[src/rtl/wts_stereo_mix_accumulator.sv]
`default_nettype none
//==============================================================================
// Module   : wts_stereo_mix_accumulator
// Purpose  : Time-division stereo mixer. One signed voice sample arrives per
//            clock across SLOTS slots per frame. Each sample is routed to the
//            left and/or right side, attenuated by an arithmetic right shift,
//            and summed at full precision. At the end of each frame the sums
//            are saturated to OUT_W, optionally converted to offset-binary,
//            and presented as one stereo sample with a one-clock valid strobe.
//
// Ports    : clk, nreset        - clock, asynchronous active-low reset
//            slot_start         - current cycle is slot 0 (realigns frame)
//            sample_valid       - sample_in is valid for the current slot
//            sample_in          - signed voice sample, SAMPLE_W bits
//            enable[1:0]        - [1] route to left, [0] route to right
//            att_l, att_r       - per-side right-shift attenuation, 0..7
//            left_out/right_out - mixed stereo sample, OUT_W bits
//            out_valid          - one-clock pulse when outputs update
//            clip_l, clip_r     - sticky saturation flags
//            clip_clear         - clears clip flags (a new clip wins)
//
// Revision : 1.0 - initial release
//==============================================================================
module wts_stereo_mix_accumulator #(
    parameter int SLOTS      = 12,
    parameter int SAMPLE_W   = 8,
    parameter int OUT_W      = 12,
    parameter int OFFSET_BIN = 1
) (
    input  logic                clk,
    input  logic                nreset,
    input  logic                slot_start,
    input  logic                sample_valid,
    input  logic [SAMPLE_W-1:0] sample_in,
    input  logic [1:0]          enable,
    input  logic [2:0]          att_l,
    input  logic [2:0]          att_r,
    output logic [OUT_W-1:0]    left_out,
    output logic [OUT_W-1:0]    right_out,
    output logic                out_valid,
    output logic                clip_l,
    output logic                clip_r,
    input  logic                clip_clear
);

    localparam int c_cnt_w = $clog2(SLOTS);
    // One extra bit beyond SAMPLE_W + log2(SLOTS) keeps the full-frame sum
    // from ever wrapping.
    localparam int c_acc_w = SAMPLE_W + $clog2(SLOTS) + 1;

    localparam logic [c_cnt_w-1:0] c_last_slot = c_cnt_w'(SLOTS - 1);
    localparam logic [OUT_W-1:0]   c_msb       = {1'b1, {(OUT_W-1){1'b0}}};
    // XOR mask applied after saturation; also the reset value of the outputs
    // (mid-scale in offset-binary, zero in two's complement).
    localparam logic [OUT_W-1:0]   c_out_xor   = (OFFSET_BIN != 0) ? c_msb : '0;

    logic [c_cnt_w-1:0]         r_slot;
    logic signed [c_acc_w-1:0]  r_acc_l;
    logic signed [c_acc_w-1:0]  r_acc_r;
    logic [OUT_W-1:0]           r_left;
    logic [OUT_W-1:0]           r_right;
    logic                       r_valid;
    logic                       r_clip_l;
    logic                       r_clip_r;

    logic [c_cnt_w-1:0]         w_slot;
    logic                       w_first;
    logic                       w_last;
    logic signed [SAMPLE_W-1:0] w_shift_l;
    logic signed [SAMPLE_W-1:0] w_shift_r;
    logic signed [c_acc_w-1:0]  w_contrib_l;
    logic signed [c_acc_w-1:0]  w_contrib_r;
    logic signed [c_acc_w-1:0]  w_sum_l;
    logic signed [c_acc_w-1:0]  w_sum_r;
    logic [OUT_W-1:0]           w_sat_l;
    logic [OUT_W-1:0]           w_sat_r;
    logic                       w_ovf_l;
    logic                       w_ovf_r;

    // slot_start overrides the counter, so a start on the counter's last slot
    // is treated as slot 0 and the truncated frame never produces output.
    assign w_slot  = slot_start ? '0 : r_slot;
    assign w_first = (w_slot == '0);
    assign w_last  = (w_slot == c_last_slot);

    assign w_shift_l = $signed(sample_in) >>> att_l;
    assign w_shift_r = $signed(sample_in) >>> att_r;

    assign w_contrib_l = (sample_valid && enable[1]) ? c_acc_w'(w_shift_l) : '0;
    assign w_contrib_r = (sample_valid && enable[0]) ? c_acc_w'(w_shift_r) : '0;

    // Slot 0 starts a fresh sum, discarding any partial frame left behind.
    assign w_sum_l = (w_first ? '0 : r_acc_l) + w_contrib_l;
    assign w_sum_r = (w_first ? '0 : r_acc_r) + w_contrib_r;

    generate
        if (OUT_W >= c_acc_w) begin : g_no_sat
            assign w_sat_l = OUT_W'(w_sum_l);
            assign w_sat_r = OUT_W'(w_sum_r);
            assign w_ovf_l = 1'b0;
            assign w_ovf_r = 1'b0;
        end else begin : g_sat
            localparam logic signed [c_acc_w-1:0] c_max =
                {{(c_acc_w-OUT_W+1){1'b0}}, {(OUT_W-1){1'b1}}};
            localparam logic signed [c_acc_w-1:0] c_min =
                {{(c_acc_w-OUT_W+1){1'b1}}, {(OUT_W-1){1'b0}}};

            always_comb begin
                w_ovf_l = 1'b0;
                w_sat_l = w_sum_l[OUT_W-1:0];
                if (w_sum_l > c_max) begin
                    w_ovf_l = 1'b1;
                    w_sat_l = c_max[OUT_W-1:0];
                end else if (w_sum_l < c_min) begin
                    w_ovf_l = 1'b1;
                    w_sat_l = c_min[OUT_W-1:0];
                end
            end

            always_comb begin
                w_ovf_r = 1'b0;
                w_sat_r = w_sum_r[OUT_W-1:0];
                if (w_sum_r > c_max) begin
                    w_ovf_r = 1'b1;
                    w_sat_r = c_max[OUT_W-1:0];
                end else if (w_sum_r < c_min) begin
                    w_ovf_r = 1'b1;
                    w_sat_r = c_min[OUT_W-1:0];
                end
            end
        end
    endgenerate

    always_ff @(posedge clk or negedge nreset) begin
        if (!nreset) begin
            r_slot   <= '0;
            r_acc_l  <= '0;
            r_acc_r  <= '0;
            r_left   <= c_out_xor;
            r_right  <= c_out_xor;
            r_valid  <= 1'b0;
            r_clip_l <= 1'b0;
            r_clip_r <= 1'b0;
        end else begin
            r_valid <= w_last;
            if (w_last) begin
                r_slot  <= '0;
                r_acc_l <= '0;
                r_acc_r <= '0;
                r_left  <= w_sat_l ^ c_out_xor;
                r_right <= w_sat_r ^ c_out_xor;
            end else begin
                r_slot  <= w_slot + c_cnt_w'(1);
                r_acc_l <= w_sum_l;
                r_acc_r <= w_sum_r;
            end
            // A clip event on the frame's last slot beats a coincident clear.
            r_clip_l <= (w_last & w_ovf_l) | (r_clip_l & ~clip_clear);
            r_clip_r <= (w_last & w_ovf_r) | (r_clip_r & ~clip_clear);
        end
    end

    assign left_out  = r_left;
    assign right_out = r_right;
    assign out_valid = r_valid;
    assign clip_l    = r_clip_l;
    assign clip_r    = r_clip_r;

endmodule
`default_nettype wire

[config.mk]
export PLATFORM = asap7
export DESIGN_NAME = wts_stereo_mix_accumulator
export DESIGN_NICKNAME = d
export VERILOG_FILES = /design/src/rtl/wts_stereo_mix_accumulator.sv
export SDC_FILE = /design/constraint.sdc
export NUM_CORES = 1
export LEC_CHECK = 0
export BUFFER_PORTS_ARGS = -buffer_cell BUFx2_ASAP7_75t_R
export CORE_UTILIZATION = 35
export CORNER = TC
export DETAILED_ROUTE_END_ITERATION = 12
export PLACE_DENSITY = 0.57
export SYNTH_ARGS = -nofsm -noshare
export SYNTH_HDL_FRONTEND = slang
export SYNTH_SLANG_ARGS = --single-unit
export TNS_END_PERCENT = 1
[constraint.sdc]
# times in ps, capacitances in fF
create_clock -name clk -period 605 [get_ports clk]
set_input_delay 30.25 -clock clk [delete_from_list [all_inputs] [get_ports clk]]
set_output_delay 30.25 -clock clk [all_outputs]
set_load 0.5 [all_outputs]
==> results of run 1 <==
sequential cells by signal, summed over array words and instances, names as in the netlist:
name / cells
r_slot: 4
left_out: 12
right_out: 12
clip_r: 1
r_acc_l: 13
clip_l: 1
out_valid: 1
r_acc_r: 13
power groups by stage:
stage                     clock network, mW  registers [mW]  logic, mW
after global routing                  0.100           0.116      0.120
after floorplan                           0           0.112     0.0984
final                                0.0947           0.115      0.113
after detailed placement                  0           0.117      0.113
after global placement                    0           0.117      0.112
after CTS                            0.0965           0.115      0.114
how the worst max path moves through the flow:
stage             endpoint  slack, ps  depth (start not counted)
6_report       left_out[4]         55                         15
5_1_grt        left_out[4]         38                         15
4_1_cts        left_out[4]         56                         15
3_5_place_dp   left_out[4]         53                         16
3_3_place_gp   left_out[3]         63                         16
2_1_floorplan  left_out[3]          4                         18
routing by layer:
metal,GRT usage,wire length (microns),vias to the layer above
M1,-,-,2182
M5,0.01719,28,0
M6,0,0,0
M4,0.01576,120,25
M3,0.1317,757,279
M2,0.1783,687,3218
M7,0,0,-
worst max-delay path: stages, from the launching register on:
cell	delay (ps)
DFFASRHQNx1	75
AND4x1	31
OR3x1	38
OR4x1	40
AND2x2	25
INVx1	14
FAx1	22
BUFx3	27
OR3x1	30
OR3x1	29
OA211x2	39
AO21x1	26
AND3x1	26
OR3x1	45
OA211x2	46
AOI21x1	14
per-stage QoR:
stage               setup WS [ps]  utilization  power [mW]  instances
detailed placement          53.20       0.3929      0.2305        770
CTS                         56.41       0.4027      0.3254        788
global placement            63.17       0.3929      0.2297        770
global route                38.45       0.4027      0.3360        788
floorplan                   3.504            -      0.2105        642
finish                      54.76       0.4027      0.3231        788
final cells by class:
| class | instances | area (sq um) | share of cell area |
|---|---|---|---|
| clock inverter | 1 | 0.07290 | 0.0008678 |
| tap | 106 | 3.091 | 0.03679 |
| sequential | 57 | 21.61 | 0.2572 |
| clock buffer | 14 | 1.750 | 0.02083 |
| inverter | 56 | 2.449 | 0.02916 |
| timing repair buffer | 62 | 4.695 | 0.05588 |
| multi-input combinational | 435 | 47.85 | 0.5696 |
| tie | 57 | 2.493 | 0.02968 |
cell families (layout without fill, tap and decap cells):
group | Yosys count | count (layout) | share of synthesized area
xor gates and xnor gates | 37 | 37 | 0.07942
DFF | 57 | 57 | 0.2885
AOI/OAI and AO/OA | 161 | 161 | 0.2612
other | 1 | 57 | 0.0005840
buffers and inverters | 93 | 133 | 0.07203
adders and majority gates | 8 | 8 | 0.01596
and+or+nand+nor | 229 | 229 | 0.2823
cells in the mapped netlist, drive strengths merged, types with 19 or more instances:
master      n
OA21       27
BUF        37
INV        56
OA211      32
AO21       34
AND2       30
OR3        55
NOR2       48
NAND2      30
XNOR2      32
OR2        19
DFFASRHQN  57
repair_timing:
item	4_1_cts	5_1_grt
endpoints found under the hold margin	24	0
setup buffers	0	0
resized for setup	0	0
hold buffers	3	0
==> run summary, run 1 <==
Switch Pwr: 0.1135 mW
post-synthesis sequential area ratio: 0.2885
clock skew: 4.128 ps
clock network power share: 0.293
arrival time at the worst endpoint: 593 ps
Hold Path Depth: 4
row count: 53
final net count: 701
worst hold path startpoint: clip_clear
die area: 276.5 sq um
fin crit share: 0.9095
R2R depth: 15
Setup CP Type: reg -> reg
worst hold path type: in -> reg
Post-DRT Antenna Nets: 0
Area Growth Syn to Fin: 12.17%
DR pass1 iterations: 4
drt via density: 7.239
largest net degree at the start of global routing: 36
reg2reg end: left_out[4]
io pins: 48
global-route wire length before repair: 2.561 mm
H-tree depth: 3
reg-to-reg critical path startpoint: r_slot[0]
Synth cell types: 48
Min-Delay Endpoint: clip_l
routability cong.: 0.5546
Post-DP HPWL: 1.202 mm
Clock Path Buffers: 2
drt wl/cell: 2.023 microns
PD cells: 3846 nW/um^2
Max VDD drop: 0.001039 V
setup TNS: 0 ps
placed cell areas: 81.97 sq um
via count: 5704
vias in the first global route: 5161
height of the die: 16.63 microns
max cap viols: 0
commonest non-fill, non-tap cells in the layout: DFFASRHQNx1, TIEHIx1, INVx1, OR3x1, BUFx2
Cells after Synth: 586
total CTS buffers: 9
DR iter-0 viols: 190
Int Pwr: 0.2096 mW
Worst Setup End Kind: register
synth top area cells: DFFASRHQNx1, XNOR2x2, OR3x1
Fin. Hold Viols: 0
crit path max fanout: 7
core footprint: 208.6 sq um
Comb pwr share: 0.351
Antenna Cells: 0
grt ovf: 0
CTS Sinks: 57
Final Slew Violations: 0
Leak Pwr: 62.74 nW
Net Sw Frac: 0.3512
CP startpoint: r_slot[0]
Primary FF master, synth: DFFASRHQNx1
Post-synth ARST share: 1.000
area leader, netlist: DFFASRHQNx1
final-report setup violation count: 0
Design Area, Final: 84.01 sq um
Worst Tran Pin Value: 120.6 ps
minimum clock period: 550.2 ps
Initial Util: 0.3590
die width: 16.63 microns
IO Port Bufs: 47
clock transition at the registers of the reported paths: 20 ps
Synth Warn #: 1
flops & latches, synth: 57
Post-Syn Area: 74.90 sq um
Data required, critical path: 647 ps
share of cells above drive strength 1: 0.3695
root buffer cell: BUFx4
worst-skew pair later-pin latency: 63 ps
Flop pwr share: 0.356
# DRC: 0
Hold WS: 10.02 ps
Fillers: 1097
CTS tree: built
status: finished, final reports clean
GRT Total Usage: 0.07018
relative slew slack: 0.6232
fmax: 1817 MHz
CP Launch Type: register
FF-to-FF setup slack: 55 ps
drt total wl: 1.594 mm
RSZ-0062 raised after global routing: false
Synth top area share: 0.2885
Avg Cell Area, Syn: 0.1278 sq um
Note: power is estimated with default switching activity, not from simulation.
==> inputs of run 2 (changes only) <==
- REMOVE_ABC_BUFFERS: default -> 1
==> run 2 against run 1 <==
Against the previous run: power decreased by 2.8%; clock power is 10% lower; via count down 0.32%; wire length rose by 1.8%; core utilization decreased by 0.16 points; count of clock-buffer cells in the layout shrank 1; final area fell by 0.40%; worst setup slack got worse by 22 ps; global-route usage rose by 0.15 points; critical endpoint unchanged; largest power group unchanged.
==> run summary, run 2 (same netlist as run 1, synthesis figures left out) <==
fin crit share: 0.9462 (+0.03667)
worst hold path type: in -> async
RSZ-0062 raised after global routing: false
max cap viols: 0 (unchanged)
worst-skew pair later-pin latency: 63 ps (about the same)
relative slew slack: 0.6534 (+0.03013)
Worst Tran Pin Value: 110.9 ps (-9.641 ps)
FF-to-FF setup slack: 33 ps (-22 ps)
fmax: 1747 MHz (-3.9%)
# hold bufs at CTS: 2 (-1)
M4 GRT Util: 0.01688 (+0.001125)
die width: 16.63 microns (unchanged)
gr busiest metal: M2
R2R depth: 15 (unchanged)
Post-CTS Setup Bufs: 0 (unchanged)
utilization after layout: 0.4010 (-0.001607)
final non-filler cell total: 786 (-0.25%)
critical path's slowest cell: DFFASRHQNx1
global-route wire length before repair: 2.598 mm (+1.4%)
drt via density: 7.234 (about the same)
worst-path cell chain: AND4x1 > OR3x1 > OR4x1 > AND2x2 > INVx1 > FAx1 > OR2x2 > AO21x1 > OA211x2 > OR3x1 > AO21x1 > AND3x1 > OR3x1 > OA211x2 > AOI21x1
reg-to-reg critical path startpoint: r_slot[0]
final net count: 699 (-0.29%)
crit path max fanout: 7 (unchanged)
Final Slew Violations: 0 (unchanged)
placed cell areas: 81.94 sq um (about the same)
Leak Pwr: 62.17 nW (-0.91%)
Max VDD drop: 0.001070 V (+3.0%)
Fin. Hold Viols: 0 (unchanged)
io pins: 48 (unchanged)
commonest non-fill, non-tap cells in the layout: DFFASRHQNx1, TIEHIx1, INVx1, OR3x1, BUFx2
clock transition at the registers of the reported paths: 20 ps (about the same)
Setup CP Type: reg -> reg
drt wl/cell: 2.065 microns (+2.1%)
H-tree depth: 3 (unchanged)
top flop regs: r_acc_l: 13 flops, r_acc_r: 13 flops
core footprint: 208.6 sq um (unchanged)
final-report setup violation count: 0 (unchanged)
placed cells: 769 (-0.13%)
Worst Setup End Kind: register
CP Launch Type: register
CP max stage delay: 74 ps (about the same)
reg2reg end: left_out[4]
Design Power: 0.3139 mW (-2.8%)
CP Buf/Inv Count: 1 (-1)
die area: 276.5 sq um (unchanged)
Post-CTS Resized: 0 (unchanged)
IO Port Bufs: 47 (unchanged)
Initial Util: 0.3590 (unchanged)
routability cong.: 0.5606 (+1.1%)
CP top delay family: simple AND/OR/NAND/NOR gates
arrival time at the worst endpoint: 615 ps (+22 ps)
row count: 53 (unchanged)
DR pass1 iterations: 2 (-2)
grt ovf: 0 (unchanged)
drt total wl: 1.623 mm (+1.8%)
# DRC: 0 (unchanged)
setup TNS: 0 ps (unchanged)
total CTS buffers: 9 (unchanged)
clock skew: 3.691 ps (-0.4367 ps)
CTS Sinks: 57 (unchanged)
share of cells above drive strength 1: 0.3676 (-0.001854)
Data required, critical path: 647 ps (about the same)
GRT Total Usage: 0.07168 (+0.001506)
status: finished, final reports clean
Post-DP HPWL: 1.232 mm (+2.5%)
Design Area, Final: 83.67 sq um (-0.40%)
via count: 5686 (-0.32%)
minimum clock period: 572.4 ps (+22.19 ps)
root buffer cell: BUFx4
CTS tree: built
largest net degree at the start of global routing: 58 (+61%)
GR Util M2: 0.1741 (-0.004243)
Clock Path Buffers: 2 (unchanged)
M3 usage: 0.1407 (+0.009031)
DR iter-0 viols: 136 (-28%)
Area Growth Syn to Fin: 11.72%
Post-DRT Antenna Nets: 0 (unchanged)
CP most frequent cell: OR3x1
PD cells: 3751 nW/um^2 (-2.5%)
height of the die: 16.63 microns (unchanged)
Antenna Cells: 0 (unchanged)
vias in the first global route: 5177 (+0.31%)
-- run 2: changes by cell type in the layout (fill, tap and decap cells not counted) --
cell	previous run	this run
BUFx10	2	1
BUFx6f	0	1
BUFx8	2	1
INVx3	1	2
BUFx3	12	10
-- run 2: report_power, final --
| group | internal, mW | switching [mW] | leakage, nW |
|---|---|---|---|
| combinational | 0.0551 | 0.0584 | 50.7 |
| clock | 0.0435 | 0.0417 | 1.91 |
| sequential | 0.101 | 0.0143 | 9.57 |
| total | 0.199 | 0.114 | 62.2 |
-- run 2: final cells by class --
class | count | area [sq um]
tap | 106 | 3.091
fill | 1089 | 125.0
timing repair buffer | 60 | 4.593
inverter | 56 | 2.449
tie | 57 | 2.493
clock buffer | 13 | 1.443
clock inverter | 2 | 0.1458
sequential | 57 | 21.61
multi-input combinational | 435 | 47.85
-- run 2: worst reg2reg max path, stage delays in order, from the launching register on --
cell and delay, ps:
DFFASRHQNx1 74, AND4x1 40, OR3x1 42, OR4x1 40, AND2x2 25, INVx1 14, FAx1 34, OR2x2 33
AO21x1 21, OA211x2 38, OR3x1 33, AO21x1 28, AND3x1 26, OR3x1 46, OA211x2 47, AOI21x1 14
-- run 2: through the flow --
stage                     worst slack (ps)  hold slack, ps
final                                32.57           3.160
after detailed placement             34.49           57.62
after floorplan                      23.91           3.582
after CTS                            33.34           5.589
after global placement               40.43           57.22
after global routing                 15.60           3.448
-- run 2: worst max-delay path by stage --
stage / from / end / slack, ps / depth (start not counted)
floorplan: r_slot[0] / left_out[3] / 24 / 15
global placement: r_slot[0] / left_out[3] / 40 / 15
detailed placement: r_slot[0] / left_out[4] / 34 / 15
CTS: r_slot[0] / left_out[4] / 33 / 15
global route: r_slot[0] / left_out[5] / 16 / 15
finish: r_slot[0] / left_out[4] / 33 / 15
-- run 2: layer usage --
layer / vias to the layer above / share of wire / wire length [microns]
M1: 2178 / - / -
M2: 3180 / 0.42 / 678
M3: 301 / 0.49 / 790
M4: 27 / 0.073 / 118
M5: 0 / 0.022 / 35
M6: 0 / 0 / 0
M7: - / 0 / 0
